This design was run with modified .lib files in place of the original ASAP7 PDK's. Gate delays, capacitances and power were changed (see the excerpt below), so these are not the results of the original ASAP7. The PDK's .lef, .gds and wire RC files are unchanged.

## src/rtl/itrans_i_stage.sv

```systemverilog
// rtl/itrans_i_stage.sv - IFFT stage-I +j trivial-twiddle rotator with 2-entry skid buffer and address checking
// Optional build macro: ITRANS_SAT_EN (saturating negation plus sticky osat output).
`ifndef TOTAL_STAGE
`define TOTAL_STAGE 7
`endif
`ifndef CPLX_WIDTH
`define CPLX_WIDTH 32
`endif

module itrans_i_stage #(
  parameter int FFT_STG = 7,
  parameter int CNT_W   = 8
) (
  input  logic                     iclk,
  input  logic                     irst,
  input  logic [`TOTAL_STAGE-1:0]  iaddr,
  input  logic [`CPLX_WIDTH-1:0]   idata,
  input  logic                     ien,
  output logic                     irdy,
  output logic [`TOTAL_STAGE-1:0]  oaddr,
  output logic [`CPLX_WIDTH-1:0]   odata,
  output logic                     oen,
  input  logic                     ordy,
  output logic                     olast,
  output logic                     oerr,
  output logic [CNT_W-1:0]         ofrm_cnt
`ifdef ITRANS_SAT_EN
  ,
  output logic                     osat
`endif
);

  localparam int AW = `TOTAL_STAGE;
  localparam int DW = `CPLX_WIDTH;
  localparam int HW = DW / 2;

  typedef enum logic [1:0] {
    ST_EMPTY = 2'd0,
    ST_ONE   = 2'd1,
    ST_TWO   = 2'd2
  } state_t;

  state_t state_q, state_d;

  logic          accept, xfer;
  logic          ld_in, ld_skid, ld_mv;

  logic signed [HW-1:0] in_re, in_im, neg_im;
  logic                 rot;
  logic [DW-1:0]        rot_data;
  logic                 in_last;

  logic [AW-1:0] out_addr, skid_addr;
  logic [DW-1:0] out_data, skid_data;
  logic          out_last, skid_last;
  logic          irdy_q;
  logic          oerr_q;
  logic [AW-1:0] exp_addr;
  logic [CNT_W-1:0] frm_cnt;

  assign in_re   = idata[DW-1:HW];
  assign in_im   = idata[HW-1:0];
  assign rot     = iaddr[FFT_STG-1] & iaddr[FFT_STG-2];
  assign in_last = &iaddr;

`ifdef ITRANS_SAT_EN
  localparam logic signed [HW-1:0] NEG_MIN = {1'b1, {(HW-1){1'b0}}};
  localparam logic signed [HW-1:0] POS_MAX = {1'b0, {(HW-1){1'b1}}};
  logic sat_evt;
  logic osat_q;

  // Only the most-negative imaginary part can overflow on negation.
  assign sat_evt = accept & rot & (in_im == NEG_MIN);
  assign neg_im  = (in_im == NEG_MIN) ? POS_MAX : -in_im;
`else
  assign neg_im  = -in_im;
`endif

  assign rot_data = rot ? {neg_im, in_re} : idata;

  assign oen    = (state_q != ST_EMPTY);
  assign irdy   = irdy_q;
  assign accept = ien & irdy_q;
  assign xfer   = oen & ordy;

  always_ff @(posedge iclk) begin
    if (irst) state_q <= ST_EMPTY;
    else      state_q <= state_d;
  end

  always_comb begin
    state_d = state_q;
    ld_in   = 1'b0;
    ld_skid = 1'b0;
    ld_mv   = 1'b0;
    case (state_q)
      ST_EMPTY: begin
        if (accept) begin
          ld_in   = 1'b1;
          state_d = ST_ONE;
        end
      end
      ST_ONE: begin
        case ({accept, xfer})
          2'b10: begin
            ld_skid = 1'b1;
            state_d = ST_TWO;
          end
          2'b01: state_d = ST_EMPTY;
          2'b11: ld_in = 1'b1;
          default: state_d = ST_ONE;
        endcase
      end
      ST_TWO: begin
        if (xfer) begin
          ld_mv   = 1'b1;
          state_d = ST_ONE;
        end
      end
      default: state_d = ST_EMPTY;
    endcase
  end

  always_ff @(posedge iclk) begin
    if (irst) begin
      out_addr  <= '0;
      out_data  <= '0;
      out_last  <= 1'b0;
      skid_addr <= '0;
      skid_data <= '0;
      skid_last <= 1'b0;
      irdy_q    <= 1'b1;
    end else begin
      if (ld_in) begin
        out_addr <= iaddr;
        out_data <= rot_data;
        out_last <= in_last;
      end else if (ld_mv) begin
        out_addr <= skid_addr;
        out_data <= skid_data;
        out_last <= skid_last;
      end
      if (ld_skid) begin
        skid_addr <= iaddr;
        skid_data <= rot_data;
        skid_last <= in_last;
      end
      irdy_q <= (state_d != ST_TWO);
    end
  end

  // The checker always re-anchors on the accepted address, so one bad address yields one pulse.
  always_ff @(posedge iclk) begin
    if (irst) begin
      exp_addr <= '0;
      oerr_q   <= 1'b0;
    end else begin
      oerr_q <= accept & (iaddr != exp_addr);
      if (accept) exp_addr <= iaddr + 1'b1;
    end
  end

  always_ff @(posedge iclk) begin
    if (irst)                    frm_cnt <= '0;
    else if (xfer && out_last)   frm_cnt <= frm_cnt + 1'b1;
  end

`ifdef ITRANS_SAT_EN
  always_ff @(posedge iclk) begin
    if (irst)         osat_q <= 1'b0;
    else if (sat_evt) osat_q <= 1'b1;
  end
  assign osat = osat_q;
`endif

  assign oaddr    = out_addr;
  assign odata    = out_data;
  assign olast    = oen & out_last;
  assign oerr     = oerr_q;
  assign ofrm_cnt = frm_cnt;

endmodule

```

## config.mk

```make
export PLATFORM = asap7
export DESIGN_NAME = itrans_i_stage
export DESIGN_NICKNAME = d
export VERILOG_FILES = /design/src/rtl/itrans_i_stage.sv
export SDC_FILE = /design/constraint.sdc
export NUM_CORES = 1
export LEC_CHECK = 0
export BUFFER_PORTS_ARGS = -buffer_cell BUFx4_ASAP7_75t_R
export CAP_MARGIN = 20
export CORE_MARGIN = 0.75
export CORE_UTILIZATION = 43
export CORNER = TC
export DETAILED_ROUTE_END_ITERATION = 16
export GPL_TIMING_DRIVEN = 0
export PLACE_DENSITY_LB_ADDON = 0.3
export SETUP_SLACK_MARGIN = 5.0
export SLEW_MARGIN = 20
export SYNTH_ARGS = -nofsm -noshare
export SYNTH_HDL_FRONTEND = slang
export SYNTH_SLANG_ARGS = --single-unit
export TC_NLDM_LIB_FILES = /design/modified/asap7sc7p5t_AO_RVT_TT_nldm_211120.lib /design/modified/asap7sc7p5t_INVBUF_RVT_TT_nldm_220122.lib /design/modified/asap7sc7p5t_OA_RVT_TT_nldm_211120.lib /design/modified/asap7sc7p5t_SIMPLE_RVT_TT_nldm_211120.lib /design/modified/asap7sc7p5t_SEQ_RVT_TT_nldm_220123.lib
```

## constraint.sdc

```tcl
# times in ps, capacitances in fF
create_clock -name iclk -period 220 [get_ports iclk]
set_input_delay 55 -clock iclk [delete_from_list [all_inputs] [get_ports iclk]]
set_output_delay 55 -clock iclk [all_outputs]
set_load 1 [all_outputs]
```

## asap7_excerpts/config.mk

```make
# From asap7/config.mk (excerpt)
# A value set with ?= is a default, which the design's own settings replace.
export DONT_USE_CELLS          = *x1p*_ASAP7* *xp*_ASAP7*
export DONT_USE_CELLS          += SDF* ICG*
export PLACE_DENSITY ?= 0.60
export MIN_ROUTING_LAYER       ?= M2
export MIN_CLK_ROUTING_LAYER   ?= M4
export MAX_ROUTING_LAYER       ?= M7
```

## asap7_excerpts/tech.lef

```lef
# From asap7/lef/asap7_tech_1x_201209.lef (excerpt)
LAYER M1
  TYPE ROUTING ;
  DIRECTION VERTICAL ;
  PITCH 0.036 ;
  WIDTH 0.018 ;
END M1
LAYER M2
  TYPE ROUTING ;
  DIRECTION HORIZONTAL ;
  WIDTH 0.018 ;
  PITCH 0.045 0.036 ;
END M2
LAYER M3
  TYPE ROUTING ;
  DIRECTION VERTICAL ;
  PITCH 0.036 ;
  WIDTH 0.018 ;
END M3
LAYER M4
  TYPE ROUTING ;
  DIRECTION HORIZONTAL ;
  PITCH 0.048 ;
  WIDTH 0.024 ;
END M4
LAYER M5
  TYPE ROUTING ;
  DIRECTION VERTICAL ;
  PITCH 0.048 ;
  WIDTH 0.024 ;
END M5
LAYER M6
  TYPE ROUTING ;
  DIRECTION HORIZONTAL ;
  PITCH 0.064 ;
  WIDTH 0.032 ;
END M6
LAYER M7
  TYPE ROUTING ;
  DIRECTION VERTICAL ;
  PITCH 0.064 ;
  WIDTH 0.032 ;
  TYPE ROUTING ;
  DIRECTION VERTICAL ;
END M7
# From asap7/lef/asap7sc7p5t_28_R_1x_220121a.lef (excerpt)
SITE asap7sc7p5t
  CLASS CORE ;
  SIZE 0.054 BY 0.270 ;
END asap7sc7p5t
```

## asap7_excerpts/setRC.tcl

```tcl
# From asap7/setRC.tcl (excerpt)
# Resistance in kohm and capacitance in fF, per um of wire. Final timing uses extracted values instead.
set_layer_rc -layer M2 -resistance 4.62311E-02 -capacitance 1.84542E-01
set_layer_rc -layer M3 -resistance 3.63251E-02 -capacitance 1.53955E-01
set_layer_rc -layer M4 -resistance 2.03083E-02 -capacitance 1.89434E-01
set_layer_rc -layer M5 -resistance 1.93005E-02 -capacitance 1.71593E-01
set_layer_rc -layer M6 -resistance 1.18619E-02 -capacitance 1.76146E-01
set_layer_rc -layer M7 -resistance 1.25311E-02 -capacitance 1.47030E-01
set_wire_rc -signal -resistance 3.23151E-02 -capacitance 1.73323E-01
set_wire_rc -clock -resistance 5.13971E-02 -capacitance 1.44549E-01
```

## asap7_excerpts/modified/cells.lib

```liberty
/* Modified .lib (not the original ASAP7 values) */
/* Excerpt of the modified library that the flow read. It holds, for a selection of cell families,
   the type with the most instances after synthesis of run 1. Some cells of the worst setup path
   after synthesis of run 1 are included. Some of that path's arcs have their delay table, with only
   the index points near the path's slews and loads. Of an arc's conditions, only those that set its
   delay on the path are kept. Further tables are examples, with their first few index points only.
   All files have the units and conditions of the first. Other cells, attributes and tables are
   omitted. */
/* /design/modified/asap7sc7p5t_AO_RVT_TT_nldm_211120.lib (modified) */
library (asap7sc7p5t_AO_RVT_TT_nldm_211120) {
  delay_model : table_lookup;
  capacitive_load_unit (1,ff);
  leakage_power_unit : "1pW";
  time_unit : "1ps";
  voltage_unit : "1V";
  nom_voltage : 0.7;
  lu_table_template (delay_template_7x7_x1) {
    variable_1 : input_net_transition;
    variable_2 : total_output_net_capacitance;
  }
  cell (AO21x1_ASAP7_75t_R) {
    area : 0.08748;
    leakage_power () {
      value : 116.48;
    }
    pin (Y) {
      direction : output;
      function : "(A1 * A2) + (B)";
    }
    pin (A1) {
      direction : input;
      capacitance : 0.489302;
    }
    pin (A2) {
      direction : input;
      capacitance : 0.501618;
    }
    pin (B) {
      direction : input;
      capacitance : 0.502249;
    }
  }
  cell (AOI211x1_ASAP7_75t_R) {
    area : 0.17496;
    pin (Y) {
      direction : output;
      function : "(!A1 * !B * !C) + (!A2 * !B * !C)";
      timing () {
        related_pin : "B";
        timing_sense : negative_unate;
        timing_type : combinational;
        when : "(!A1 * A2 * !C)";
        cell_rise (delay_template_7x7_x1) {
          index_1 ("5, 10, 20");
          index_2 ("0.72, 1.44");
          values ( \
            "8.68079, 11.5225", \
            "9.51748, 12.3776", \
            "11.1842, 14.0763" \
          );
        }
      }
    }
    pin (A1) {
      direction : input;
      capacitance : 0.72279;
    }
    pin (A2) {
      direction : input;
      capacitance : 0.796451;
    }
    pin (B) {
      direction : input;
      capacitance : 0.774991;
    }
    pin (C) {
      direction : input;
      capacitance : 0.848487;
    }
  }
}
/* /design/modified/asap7sc7p5t_INVBUF_RVT_TT_nldm_220122.lib (modified) */
library (asap7sc7p5t_INVBUF_RVT_TT_nldm_211120) {
  lu_table_template (delay_template_7x7_x1) {
    variable_1 : input_net_transition;
    variable_2 : total_output_net_capacitance;
  }
  cell (BUFx2_ASAP7_75t_R) {
    area : 0.0729;
    leakage_power () {
      value : 126.876;
    }
    pin (Y) {
      direction : output;
      function : "A";
    }
    pin (A) {
      direction : input;
      capacitance : 0.438109;
    }
  }
  cell (BUFx6f_ASAP7_75t_R) {
    area : 0.1458;
    pin (Y) {
      direction : output;
      function : "A";
      timing () {
        related_pin : "A";
        timing_sense : positive_unate;
        timing_type : combinational;
        cell_fall (delay_template_7x7_x1) {
          index_1 ("5, 10");
          index_2 ("2.88, 5.76");
          values ( \
            "11.2576, 12.8541", \
            "12.5569, 14.1547" \
          );
        }
      }
    }
    pin (A) {
      direction : input;
      capacitance : 0.986353;
    }
  }
  cell (INVx1_ASAP7_75t_R) {
    area : 0.04374;
    leakage_power () {
      value : 57.2979;
    }
    pin (Y) {
      direction : output;
      function : "!A";
      timing () {
        related_pin : "A";
        timing_sense : negative_unate;
        timing_type : combinational;
        cell_rise (delay_template_7x7_x1) {
          index_1 ("5, 10, 20");
          index_2 ("0.72, 1.44");
          values ( \
            "3.59172, 5.11745", \
            "4.52367, 6.04027", \
            "6.02846, 7.93967" \
          );
        }
      }
    }
    pin (A) {
      direction : input;
      capacitance : 0.483544;
    }
  }
}
/* /design/modified/asap7sc7p5t_OA_RVT_TT_nldm_211120.lib (modified) */
library (asap7sc7p5t_OA_RVT_TT_nldm_211120) {
  lu_table_template (delay_template_7x7_x1) {
    variable_1 : input_net_transition;
    variable_2 : total_output_net_capacitance;
  }
  power_lut_template (power_template_7x7_x1) {
    variable_1 : input_transition_time;
    variable_2 : total_output_net_capacitance;
  }
  cell (OA211x2_ASAP7_75t_R) {
    area : 0.11664;
    leakage_power () {
      value : 118.834;
    }
    pin (Y) {
      direction : output;
      function : "(A1 * B * C) + (A2 * B * C)";
      timing () {
        related_pin : "A1";
        timing_sense : positive_unate;
        timing_type : combinational;
        cell_rise (delay_template_7x7_x1) {
          index_1 ("5, 10");
          index_2 ("1.44, 2.88");
          values ( \
            "12.7641, 14.7955", \
            "13.4478, 15.4816" \
          );
        }
      }
      internal_power () {
        related_pin : "C";
        when : "(!A1 * A2 * B)";
        rise_power (power_template_7x7_x1) {
          index_1 ("5, 10");
          index_2 ("1.44, 2.88, 5.76");
          values ( \
            "0.136838, 0.141333, 0.147076", \
            "0.135405, 0.140001, 0.146138" \
          );
        }
      }
    }
    pin (A1) {
      direction : input;
      capacitance : 0.488092;
    }
    pin (A2) {
      direction : input;
      capacitance : 0.516908;
    }
    pin (B) {
      direction : input;
      capacitance : 0.393812;
    }
    pin (C) {
      direction : input;
      capacitance : 0.404454;
    }
  }
}
/* /design/modified/asap7sc7p5t_SIMPLE_RVT_TT_nldm_211120.lib (modified) */
library (asap7sc7p5t_SIMPLE_RVT_TT_nldm_211120) {
  lu_table_template (delay_template_7x7_x1) {
    variable_1 : input_net_transition;
    variable_2 : total_output_net_capacitance;
  }
  power_lut_template (power_template_7x7_x1) {
    variable_1 : input_transition_time;
    variable_2 : total_output_net_capacitance;
  }
  cell (AND3x1_ASAP7_75t_R) {
    area : 0.08748;
    leakage_power () {
      value : 118.897;
    }
    pin (Y) {
      direction : output;
      function : "(A * B * C)";
    }
    pin (A) {
      direction : input;
      capacitance : 0.648731;
    }
    pin (B) {
      direction : input;
      capacitance : 0.608317;
    }
    pin (C) {
      direction : input;
      capacitance : 0.607519;
    }
  }
  cell (AND4x1_ASAP7_75t_R) {
    area : 0.10206;
    pin (Y) {
      direction : output;
      function : "(A * B * C * D)";
      timing () {
        related_pin : "D";
        timing_sense : positive_unate;
        timing_type : combinational;
        cell_fall (delay_template_7x7_x1) {
          index_1 ("5, 10, 20, 40");
          index_2 ("0.72, 1.44, 2.88");
          values ( \
            "9.42035, 11.0472, 13.9828", \
            "10.4701, 12.1003, 15.0327", \
            "12.6372, 14.2402, 17.1766", \
            "16.1378, 17.8039, 20.7711" \
          );
        }
      }
    }
    pin (A) {
      direction : input;
      capacitance : 0.654082;
    }
    pin (B) {
      direction : input;
      capacitance : 0.607773;
    }
    pin (C) {
      direction : input;
      capacitance : 0.604234;
    }
    pin (D) {
      direction : input;
      capacitance : 0.624557;
    }
  }
  cell (NAND2x1_ASAP7_75t_R) {
    area : 0.08748;
    leakage_power () {
      value : 85.7614;
    }
    pin (Y) {
      direction : output;
      function : "(!A) + (!B)";
      timing () {
        related_pin : "A";
        timing_sense : negative_unate;
        timing_type : combinational;
        cell_rise (delay_template_7x7_x1) {
          index_1 ("5, 10");
          index_2 ("0.72, 1.44, 2.88");
          values ( \
            "6.95266, 8.93867, 12.8123", \
            "8.10197, 10.1532, 14.0139" \
          );
        }
      }
      internal_power () {
        related_pin : "B";
        rise_power (power_template_7x7_x1) {
          index_1 ("5, 10, 20");
          index_2 ("0.72, 1.44");
          values ( \
            "0.186139, 0.193544", \
            "0.178816, 0.184618", \
            "0.171572, 0.175986" \
          );
        }
      }
    }
    pin (A) {
      direction : input;
      capacitance : 0.752539;
    }
    pin (B) {
      direction : input;
      capacitance : 0.752652;
    }
  }
  cell (NOR2x1_ASAP7_75t_R) {
    area : 0.08748;
    leakage_power () {
      value : 100.117;
    }
    pin (Y) {
      direction : output;
      function : "(!A * !B)";
      timing () {
        related_pin : "A";
        timing_sense : negative_unate;
        timing_type : combinational;
        cell_rise (delay_template_7x7_x1) {
          index_1 ("5, 10, 20");
          index_2 ("0.72, 1.44, 2.88");
          values ( \
            "5.60268, 7.29635, 10.6329", \
            "6.51035, 8.2174, 11.5713", \
            "7.95149, 9.85099, 13.2229" \
          );
        }
      }
    }
    pin (A) {
      direction : input;
      capacitance : 0.75102;
    }
    pin (B) {
      direction : input;
      capacitance : 0.762885;
    }
  }
  cell (OR3x1_ASAP7_75t_R) {
    area : 0.08748;
    leakage_power () {
      value : 70.1384;
    }
    pin (Y) {
      direction : output;
      function : "(A) + (B) + (C)";
    }
    pin (A) {
      direction : input;
      capacitance : 0.556018;
    }
    pin (B) {
      direction : input;
      capacitance : 0.519878;
    }
    pin (C) {
      direction : input;
      capacitance : 0.520147;
    }
  }
  cell (OR3x2_ASAP7_75t_R) {
    area : 0.10206;
    pin (Y) {
      direction : output;
      function : "(A) + (B) + (C)";
      timing () {
        related_pin : "A";
        timing_sense : positive_unate;
        timing_type : combinational;
        cell_fall (delay_template_7x7_x1) {
          index_1 ("20, 40, 80");
          index_2 ("2.88, 5.76, 11.52");
          values ( \
            "30.7813, 35.8175, 44.2211", \
            "35.4165, 40.4431, 48.8303", \
            "43.1195, 48.2861, 56.8434" \
          );
        }
      }
    }
    pin (A) {
      direction : input;
      capacitance : 0.555972;
    }
    pin (B) {
      direction : input;
      capacitance : 0.518045;
    }
    pin (C) {
      direction : input;
      capacitance : 0.545642;
    }
  }
  cell (OR4x1_ASAP7_75t_R) {
    area : 0.10206;
    pin (Y) {
      direction : output;
      function : "(A) + (B) + (C) + (D)";
      timing () {
        related_pin : "C";
        timing_sense : positive_unate;
        timing_type : combinational;
        cell_fall (delay_template_7x7_x1) {
          index_1 ("5, 10, 20");
          index_2 ("1.44, 2.88");
          values ( \
            "30.4281, 35.4564", \
            "31.2305, 36.2517", \
            "32.7785, 37.7861" \
          );
        }
      }
    }
    pin (A) {
      direction : input;
      capacitance : 0.560404;
    }
    pin (B) {
      direction : input;
      capacitance : 0.518744;
    }
    pin (C) {
      direction : input;
      capacitance : 0.51491;
    }
    pin (D) {
      direction : input;
      capacitance : 0.533198;
    }
  }
  cell (OR4x2_ASAP7_75t_R) {
    area : 0.11664;
    pin (Y) {
      direction : output;
      function : "(A) + (B) + (C) + (D)";
      timing () {
        related_pin : "B";
        timing_sense : positive_unate;
        timing_type : combinational;
        cell_fall (delay_template_7x7_x1) {
          index_1 ("5, 10, 20");
          index_2 ("1.44, 2.88, 5.76");
          values ( \
            "32.7625, 36.3458, 41.9759", \
            "33.5751, 37.154, 42.7686", \
            "35.2048, 38.7839, 44.4139" \
          );
        }
      }
    }
    pin (A) {
      direction : input;
      capacitance : 0.558597;
    }
    pin (B) {
      direction : input;
      capacitance : 0.518482;
    }
    pin (C) {
      direction : input;
      capacitance : 0.515425;
    }
    pin (D) {
      direction : input;
      capacitance : 0.531794;
    }
  }
  cell (XOR2x2_ASAP7_75t_R) {
    area : 0.16038;
    leakage_power () {
      value : 189.043;
    }
    pin (Y) {
      direction : output;
      function : "(A * !B) + (!A * B)";
      timing () {
        related_pin : "A";
        timing_sense : positive_unate;
        timing_type : combinational;
        when : "!B";
        cell_rise (delay_template_7x7_x1) {
          index_1 ("5, 10");
          index_2 ("1.44, 2.88");
          values ( \
            "11.1987, 13.098", \
            "11.7851, 13.6831" \
          );
        }
      }
    }
    pin (A) {
      direction : input;
      capacitance : 0.755086;
    }
    pin (B) {
      direction : input;
      capacitance : 0.797065;
    }
  }
}
/* /design/modified/asap7sc7p5t_SEQ_RVT_TT_nldm_220123.lib (modified) */
library (asap7sc7p5t_SEQ_RVT_TT_nldm_220123) {
  lu_table_template (delay_template_7x7) {
    variable_1 : input_net_transition;
    variable_2 : total_output_net_capacitance;
  }
  power_lut_template (passive_power_template_7x1) {
    variable_1 : input_transition_time;
  }
  cell (DFFHQNx1_ASAP7_75t_R) {
    area : 0.2916;
    leakage_power () {
      value : 142.437;
    }
    pin (QN) {
      direction : output;
      function : "IQN";
      timing () {
        related_pin : "CLK";
        timing_sense : non_unate;
        timing_type : rising_edge;
        cell_rise (delay_template_7x7) {
          index_1 ("5, 10");
          index_2 ("0.72, 1.44");
          values ( \
            "41.7282, 46.0651", \
            "43.2641, 47.6058" \
          );
        }
      }
    }
    pin (CLK) {
      direction : input;
      capacitance : 0.541199;
      internal_power () {
        when : "(!D * !QN)";
        fall_power (passive_power_template_7x1) {
          index_1 ("5, 10, 20");
          values ( \
            "0.304134, 0.302315, 0.299188" \
          );
        }
      }
    }
    pin (D) {
      direction : input;
      capacitance : 0.637057;
    }
    ff (IQN,IQNN) {
      clocked_on : "CLK";
      next_state : "!D";
    }
  }
}
```

(results with the modified .lib)
# Cells and area after synthesis of run 1, for the excerpt's cell types
# synth_cells_by_type
lib_cell	count	total_area_um2
DFFHQNx1	99	28.868
NAND2x1	94	8.223
OA211x2	71	8.281
INVx1	61	2.668
AND3x1	57	4.986
BUFx2	57	4.155
AO21x1	36	3.149
OR3x1	13	1.137
XOR2x2	12	1.925
AOI211x1	7	1.225
NOR2x1	6	0.525
OR4x1	5	0.510
AND4x1	4	0.408
BUFx6f	1	0.146
OR4x2	1	0.117
OR3x2	1	0.102
other types (15)	104	11.941
total	629	78.368

# Cell delays on the worst setup path before layout of run 1
# Ideal clock, no wire load.
# synth_launch
path_kind	input port to flip-flop
port_arrival_ps	55.0
# synth_arcs
lib_cell	arc	edges	input_transition_ps	fanout	load_cap_fF	cell_delay_ps	out_arrival_ps
BUFx6f	A to Y	fall to fall	0.0	7	4.30	10.7	65.7
OR4x2	B to Y	fall to fall	6.8	7	4.23	39.3	105.0
OR3x2	A to Y	fall to fall	20.8	5	3.80	32.6	137.6
OR4x1	C to Y	fall to fall	17.2	2	1.46	32.4	170.0
AND4x1	D to Y	fall to fall	14.7	1	0.77	11.6	181.6
AOI211x1	B to Y	fall to rise	5.3	1	0.64	8.4	190.0
# synth_capture
arrival_time_ps	190.0
required_ps	201.6
path_slack_ps	11.6

(results with the modified .lib)
==> flow_metrics.tcl, run 1 <==
set metrics [dict create \
    run_status "finished clean" \
    final_cell_mix "99 x DFFHQNx1, 95 x BUFx4, 94 x NAND2x1" \
    total_routed_wirelength_mm 1.86 \
    switching_share_pct 41.0 \
    worst_hold_path_type "input pin to flip-flop" \
    die_height_um 15 \
    vdd.ir_drop.worst_uv 3200 \
    io_pins 94 \
    worstSetupStartpointType "flip-flop" \
    path_max_fanout 5 \
    synth-seq-area-share_pct 36.8 \
    htreeDepth 3 \
    critical_path_arrival_ps 152 \
    detail_route.wl_per_cell_um 2.23 \
    synth-main-ff-cell "DFFHQNx1" \
    core-area_sq_um 178 \
    power.share.sequential_pct 38.3 \
    multi_input_area_sq_um 42.5 \
    cp_cell_sequence "AO21x1, INVx1, BUFx4" \
    worst_setup_path_end_kind "output port" \
    first_global_vias 5700 \
    numClockSinks 99 \
    io_buffer_count 86 \
    regToRegSetupSlack_ps 23 \
    antenna_cells_inserted 0 \
    dr_total_vias 6176 \
    cp_slowest_cell "DFFHQNx1" \
    critical_path.startpoint "state_q[0]" \
    max_stage_delay_ps 60 \
    std_cell_rows 49 \
    tritoncts_clock_tree "built" \
    chipWidth_um 15 \
    timing.final.max_slew_violations 0 \
    floorplan.die_area_sq_um 225 \
    detail_route.iter0.violations 127 \
    share_comb_of_total_power_pct 26.6 \
    period_minus_slack_ps 207 \
    fillCellCount 927 \
    ff_latch_area_sq_um 28.9 \
    post_synth_main_area_contributors "DFFHQNx1 37%, OA211x2 11%, NAND2x1 10%" \
    synthDominantCellAreaShare_pct 36.8 \
    hold_path.startpoint "ordy" \
    leakage_nw 72.9 \
    synth.lib_cells_used.distinct 31 \
    ant_nets 0 \
    clock_latency_ps 47 \
    worst-endpoint-required_ps 165 \
    detail_route.drc_violations 0 \
    syn-instance-count 629 \
    total_power_mw 0.828 \
    first_pass_iters 4 \
    gr-total-overflow 0 \
    groute.usage.overall_pct 10.1 \
    r2r.worst_path.cells 8 \
    skew_ps 4.80 \
    timing_worst_slew_pin_value_ps 38.7 \
    critical_path.reg2reg.startpoint "state_q[1]" \
    nets 773 \
    power.share.clock_pct 35.2 \
    global_route.peak_usage_layer "M2" \
    ys_async_sr_fraction_pct 0 \
    timing_worst_setup_path_type "flip-flop to output port" \
    initial_core_util_pct 44.1 \
    mappedNetlistArea_sq_um 78.4 \
    synth.yosys.warnings 1 \
    cap_viol_max_count 0 \
    total_switching_power_mw 0.340 \
    final.hold.worst_slack_ps 18.0 \
    cts.root.buffer_cell "BUFx4" \
    hold_viol 0 \
    worst_min_delay_path_endpoint "state_q[1]" \
    worst-path-buf-inv 2 \
    reg2reg_to "odata[18]" \
    area_growth_syn_to_layout_pct 18.3 \
    number_of_clock_buffers_inserted_by_tritoncts 9 \
    max_slew_margin_pct 87.9 \
    grt.m3_usage_pct 20.0 \
    syn_avg_cell_area_sq_um 0.125 \
    power.internal_mw 0.488 \
    setup_repair_after_global_routing_missed_its_margin "no" \
    worst_path_dominant_cell_family "flip-flops" \
    clkSlewWorstSetupHoldPaths_ps 24 \
    netlist.top_cell.by_area "DFFHQNx1" \
    post_syn_nets 672 \
    routabilityCongestion 0.579 \
    global_route_wire_length_before_repair_mm 2.87 \
    achievable_clock_frequency_mhz 4820 \
    pin_count_of_the_biggest_net_entering_global_routing 17 \
    groute.layer.m4.usage_pct 2.44 \
    power_density_nw_per_um2 8940 \
    detailed_place_hpwl_mm 1.43 \
    hold_path_depth 2 \
    flop_and_latch_count_out_of_synthesis 99 \
    gr-usage-m2_pct 23.4 \
    report.final.setup_viol 0 \
    layout_commonest_cell "DFFHQNx1" \
    vias_per_cell 7.41 \
    cts_max_path_buffers 2 \
    final.period_utilization_pct 94.3 \
    share_of_cells_above_drive_strength_1_pct 43.1 \
]
-- cell type report --
type | instances | share of cell area (%)
sequential | 99 | 31.2
buffer | 58 | 4.64
clock buffer | 12 | 1.56
inverter | 61 | 2.88
timing repair buffer | 90 | 9.85
tap | 98 | 3.08
multi-input combinational | 411 | 45.9
clock inverter | 4 | 0.944
-- synth_stat cells, types with 2 or more instances --
cell type / n
DFFHQNx1: 99
NAND2x1: 94
OA211x2: 71
INVx1: 61
AND3x1: 57
BUFx2: 57
AO21x1: 36
OA21x2: 33
AND2x2: 21
AOI21x1: 14
OR3x1: 13
XOR2x2: 12
XNOR2x2: 10
AOI211x1: 7
NOR2x1: 6
OAI21x1: 6
OR4x1: 5
AND4x1: 4
AO32x1: 4
AOI221x1: 3
OR2x2: 3
OR5x1: 3
AO221x1: 2
-- worst max path at each step --
stage / endpoint / slack [ps] / cells past startpoint
2_1_floorplan: skid_data[31] / 12 / 6
3_3_place_gp: skid_data[31] / -5 / 6
3_5_place_dp: skid_data[31] / -6 / 6
4_1_cts: olast / 6 / 3
5_1_grt: olast / 6 / 3
6_report: olast / 13 / 3
-- repair_timing --
action / 4_1_cts / 5_1_grt
endpoints found under the setup margin: 0 / 1
hold buffers: 0 / 0
gates resized for setup: 0 / 0
setup buffers: 0 / 4
-- power by group through the flow --
stage / Clock [mW] / Combinational (mW) / Sequential [mW]
after floorplan: 0 / 0.152 / 0.327
after global placement: 0 / 0.214 / 0.329
after detailed placement: 0 / 0.216 / 0.329
after CTS: 0.293 / 0.218 / 0.317
after global routing: 0.309 / 0.231 / 0.319
final: 0.292 / 0.220 / 0.317
-- sequential cells by signal (all words and copies together), names as in the netlist --
register	flops
oaddr	7
exp_addr	7
skid_addr	7
skid_last	1
skid_data	32
oerr	1
odata	32
state_q	2
irdy	1
ofrm_cnt	8
out_last	1
-- worst register-to-register path, stage delays in order, from the launching register on --
cell      delay (ps)
DFFHQNx1          58
BUFx3             19
INVx1              7
AND3x1            17
BUFx2             25
BUFx2             31
NAND2x1           10
OA211x2           18
OA21x2            11
-- logic make-up after synthesis --
group / Yosys count / synth area share (%)
AOI/OAI and AO/OA: 179 / 25.8
xor gates and xnor gates: 22 / 4.50
buffers and inverters: 119 / 8.89
DFF: 99 / 36.8
and+or+nand+nor: 210 / 24.0
-- layer usage --
layer / wire length, um / up-vias
M2: 706 / 3303
M6: 0 / 0
M4: 199 / 76
M7: 0 / -
M1: - / 2353
M5: 65 / 0
M3: 886 / 444
-- per-stage QoR --
step	cells	setup TNS, ps	util, %	setup slack [ps]	area (sq um)
global placement	813	-5.20	50.6	-5.20	90.0
global route	833	0	52.1	6.03	92.7
CTS	829	0	51.9	6.40	92.3
finish	833	0	52.1	12.6	92.7
floorplan	629	0	-	11.6	78.4
detailed placement	813	-7.72	50.6	-6.09	90.0
Power figures use the tool's default switching activity.
==> run 2, diff against run 1 <==
==> constraint.sdc (replaced) <==
# times in ps, capacitances in fF
create_clock -name iclk -period 220 [get_ports iclk]
set_input_delay 22 -clock iclk [delete_from_list [all_inputs] [get_ports iclk]]
set_output_delay 22 -clock iclk [all_outputs]
set_load 1 [all_outputs]
(results with the modified .lib)
==> run 2 against run 1 <==
- power increased by 0.40%
- non-clock buffer count increased by 14
- final cell count increased by 1.7%
- first-iteration DRC count increased by 16%
- wire length increased by 0.48%
- combinational power about the same
- hold slack got worse by 16 ps
- register-to-register slack got worse by 3 ps
- largest cell class unchanged
- highest routed layer unchanged
==> flow_metrics.tcl, run 2 (synthesis gave the netlist of run 1 again) <==
set metrics [dict create \
    run_status "finished clean" \
    worstSetupStartpointType "flip-flop" \
    detailed_place_hpwl_mm 1.43 \
    max_slew_margin_pct 85.4 \
    setup_repair_after_global_routing_missed_its_margin "no" \
    detail_route.drc_violations 0 \
    core-area_sq_um 178 \
    setup_tns_ps 0 \
    leakage_nw 73.5 \
    antenna_cells_inserted 0 \
    worst_setup_path_end_kind "flip-flop" \
    detail_route.wl_per_cell_um 2.20 \
    cts_max_path_buffers 2 \
    cts-resized-gates 0 \
    period_minus_slack_ps 200 \
    timing.final.max_slew_violations 0 \
    numClockSinks 99 \
    global_route_wire_length_before_repair_mm 2.90 \
    ant_nets 0 \
    die_height_um 15 \
    worst_slack_ps 20.2 \
    ff_latch_area_sq_um 28.9 \
    io_buffer_count 86 \
    io_pins 94 \
    cts.root.buffer_cell "BUFx4" \
    power_density_nw_per_um2 8880 \
    hold_path_depth 4 \
    dr_total_vias 6233 \
    area_growth_syn_to_layout_pct 19.5 \
    nets 787 \
    detail_route.iter0.violations 147 \
    total_routed_wirelength_mm 1.87 \
    total_power_mw 0.832 \
    initial_core_util_pct 44.1 \
    pin_count_of_the_biggest_net_entering_global_routing 17 \
    worst-endpoint-required_ps 256 \
    std_cell_rows 49 \
    place_inst 813 \
    worst_hold_path_type "input pin to flip-flop" \
    vdd.ir_drop.worst_uv 3210 \
    achievable_clock_frequency_mhz 5010 \
    routabilityCongestion 0.579 \
    vias_per_cell 7.36 \
    first_global_vias 5794 \
    report.final.setup_viol 0 \
    wl_m4_um 189 \
    path_max_fanout 10 \
    wl_m2_um 720 \
    final.period_utilization_pct 90.8 \
    cts_hold_buf 16 \
    final_cell_mix "99 x DFFHQNx1, 95 x BUFx4, 94 x NAND2x1" \
    fin_cells 847 \
    skew_ps 4.48 \
    postCtsSetupRepairBufs 0 \
    clock_latency_ps 47 \
    gr-total-overflow 0 \
    multi_input_area_sq_um 42.5 \
    clkSlewWorstSetupHoldPaths_ps 24 \
    detailedPlace.worstSlack_ps 20.7 \
    number_of_clock_buffers_inserted_by_tritoncts 9 \
    chipWidth_um 15 \
    floorplan.die_area_sq_um 225 \
    detailroute.wirelength.m3_um 897 \
    timing_worst_setup_path_type "flip-flop to flip-flop" \
    r2r.worst_path.cells 6 \
    htreeDepth 3 \
    hold_viol 0 \
    first_pass_iters 4 \
    timing_worst_slew_pin_value_ps 46.6 \
    layout_commonest_cell "DFFHQNx1" \
    groute.usage.overall_pct 10.2 \
    cap_viol_max_count 0 \
    fillCellCount 915 \
    tritoncts_clock_tree "built" \
    share_of_cells_above_drive_strength_1_pct 44.2 \
    critical_path_arrival_ps 236 \
]
==> run 2: layout make-up <==
type	count	area share (%)
multi-input combinational	411	45.4
sequential	99	30.8
timing repair buffer	104	10.8
buffer	58	4.59
tap	98	3.05
inverter	61	2.85
clock buffer	12	1.54
clock inverter	4	0.934
==> run 2: critical path: stages (launching register included) <==
cell and delay, ps:
DFFHQNx1 63, OR2x2 25, OR3x1 21, BUFx2 23
BUFx2 28, AO21x1 18, AOI21x1 8
==> run 2: stage by stage <==
stage          cell area (sq um)  utilization, %  hold slack (ps)
3_5_place_dp                90.0            50.6             35.6
4_1_cts                     93.5            52.6            0.690
5_1_grt                     93.6            52.6            0.614
2_1_floorplan               78.4               -             24.9
3_3_place_gp                90.0            50.6             34.7
6_report                    93.6            52.6             1.83
==> run 2: report_power, final <==
group          total, mW  internal, mW  switching (mW)
clock network      0.293        0.0860           0.207
registers          0.317         0.303          0.0139
logic              0.222         0.101           0.121
total              0.832         0.490           0.342
==> run 2: final timing paths <==
check	from	to	slack [ps]
worst min-delay path	irst	skid_data[26]	2
worst max register to register	state_q[0]	skid_data[30]	20
worst max-delay path	state_q[0]	skid_data[30]	20
worst min register to register	skid_data[21]	skid_data[21]	47
==> run 2: layer usage <==
metal	up-vias	part of all wire [%]	GRT usage, %
M6	0	0	0
M5	0	3.2	3.15
M2	3349	39	23.5
M7	-	0	0
M3	432	48	20.4
M1	2381	-	-
M4	71	10	2.41
==> run 3, diff against run 2 <==
==> constraint.sdc (replaced) <==
# times in ps, capacitances in fF
create_clock -name iclk -period 230 [get_ports iclk]
set_input_delay 23 -clock iclk [delete_from_list [all_inputs] [get_ports iclk]]
set_output_delay 23 -clock iclk [all_outputs]
set_load 1 [all_outputs]
(results with the modified .lib)
==> run 3 against run 2 <==
- first-iteration DRC count decreased by 4.8%
- via count decreased by 0.35%
- die area unchanged
- final cell count decreased by 0.24%
- largest power group unchanged
==> flow_metrics.tcl, run 3 (synthesis gave the netlist of run 1 again) <==
set metrics [dict create \
    run_status "finished clean" \
    detailedPlace.worstSlack_ps 30.7 \
    final_cell_mix "99 x DFFHQNx1, 95 x BUFx4, 94 x NAND2x1" \
    area_growth_syn_to_layout_pct 19.3 \
    hold_path_depth 4 \
    routabilityCongestion 0.579 \
    ant_nets 0 \
    cts_max_path_buffers 2 \
    clkSlewWorstSetupHoldPaths_ps 25 \
    ff_latch_area_sq_um 28.9 \
    multi_input_area_sq_um 42.5 \
    floorplan.die_area_sq_um 225 \
    final.period_utilization_pct 87.4 \
    total_switching_power_mw 0.328 \
    initial_core_util_pct 44.1 \
    total_power_mw 0.796 \
    power.share.sequential_pct 38.1 \
    io_buffer_count 86 \
    critical_path.reg2reg.startpoint "state_q[0]" \
    worst-endpoint-required_ps 266 \
    share_of_cells_above_drive_strength_1_pct 44.0 \
    layout_commonest_cell "DFFHQNx1" \
    power.share.clock_pct 35.3 \
    groute.usage.overall_pct 10.2 \
    postPlaceCellArea_sq_um 90.0 \
    hold_path.startpoint "idata[22]" \
    vias_per_cell 7.35 \
    chipWidth_um 15 \
    switching_share_pct 41.2 \
    htreeDepth 3 \
    report.final.setup_viol 0 \
    dr_total_vias 6211 \
    hold_viol 0 \
    gr-total-overflow 0 \
    number_of_clock_buffers_inserted_by_tritoncts 9 \
    regToRegSetupSlack_ps 29 \
    achievable_clock_frequency_mhz 4970 \
    detail_route.drc_violations 0 \
    detailed_place_hpwl_mm 1.43 \
    share_comb_of_total_power_pct 26.6 \
    numClockSinks 99 \
    first_pass_iters 4 \
    first_global_vias 5794 \
    leakage_nw 73.3 \
    worst_min_delay_path_endpoint "skid_data[22]" \
    global_route_wire_length_before_repair_mm 2.90 \
    power.internal_mw 0.468 \
    cap_viol_max_count 0 \
    worst_setup_path_end_kind "flip-flop" \
    total_routed_wirelength_mm 1.86 \
    std_cell_rows 49 \
    max_slew_margin_pct 85.2 \
    setup_tns_ps 0 \
    period_minus_slack_ps 201 \
    final_design_area_no_fill_sq_um 93.5 \
    antenna_cells_inserted 0 \
    core-area_sq_um 178 \
    die_height_um 15 \
    worst_hold_path_type "input pin to flip-flop" \
    timing.final.max_slew_violations 0 \
    worstSetupStartpointType "flip-flop" \
    finish.utilization_pct 52.6 \
    r2r.worst_path.cells 6 \
    skew_ps 4.70 \
    detail_route.wl_per_cell_um 2.20 \
    cts.root.buffer_cell "BUFx4" \
    path_max_fanout 10 \
    worst_slack_ps 29.0 \
    vdd.ir_drop.worst_uv 3090 \
    critical_path_arrival_ps 237 \
    clock_latency_ps 48 \
    io_pins 94 \
    reg2reg_to "skid_data[30]" \
    pin_count_of_the_biggest_net_entering_global_routing 17 \
    postCtsSetupRepairBufs 0 \
    power_density_nw_per_um2 8520 \
    fillCellCount 917 \
    timing_worst_slew_pin_value_ps 47.4 \
    setup_repair_after_global_routing_missed_its_margin "no" \
    tritoncts_clock_tree "built" \
    detail_route.iter0.violations 140 \
    timing_worst_setup_path_type "flip-flop to flip-flop" \
    nets 785 \
]
## run 3: cell count changes in the layout (fill, tap and decap cells not counted), sizes merged
cell	change
BUF	-2
## run 3: per-layer routing
metal	vias up	global-route usage (%)	wire [um]
M1	2377	-	-
M2	3341	23.5	721
M3	416	20.4	899
M4	77	2.41	181
M5	0	3.15	60
M6	0	0	0
M7	-	0	0
## run 3: cell type report
type | count | area share, %
clock buffer | 12 | 1.54
tap | 98 | 3.06
sequential | 99 | 30.9
buffer | 58 | 4.60
inverter | 61 | 2.85
clock inverter | 4 | 0.936
timing repair buffer | 102 | 10.6
multi-input combinational | 411 | 45.5
## run 3: power by group through the flow
stage / clock network (mW) / logic [mW] / registers [mW]
2_1_floorplan: 0 / 0.145 / 0.313
3_3_place_gp: 0 / 0.204 / 0.314
3_5_place_dp: 0 / 0.207 / 0.315
4_1_cts: 0.280 / 0.211 / 0.304
5_1_grt: 0.296 / 0.223 / 0.305
6_report: 0.281 / 0.212 / 0.303
## run 3: through the flow
stage                     cells  hold WS (ps)
after floorplan             629          25.9
after global placement      813          35.7
after detailed placement    813          36.6
after CTS                   844         0.951
after global routing        845         0.779
final                       845          1.74
## run 3: worst max-delay path by stage
| stage | startpoint | endpoint | slack (ps) |
|---|---|---|---|
| 6_report | state_q[0] | skid_data[30] | 29 |
| 5_1_grt | state_q[0] | skid_data[30] | 23 |
| 4_1_cts | state_q[0] | skid_data[30] | 31 |
| 3_5_place_dp | state_q[0] | skid_data[29] | 31 |
| 3_3_place_gp | state_q[0] | skid_data[28] | 34 |
| 2_1_floorplan | state_q[0] | skid_data[30] | 50 |
## run 3: what timing repair did
item | 4_1_cts | 5_1_grt
setup endpoints to repair | 0 | 0
gates resized for setup | 0 | 0
hold buffers | 15 | 1
hold endpoints to repair | 25 | 1
## run 3: critical path, stage by stage, from the launching register on
cell	delay [ps]
DFFHQNx1	64
OR2x2	25
OR3x1	21
BUFx2	23
BUFx2	28
AO21x1	18
AOI21x1	8
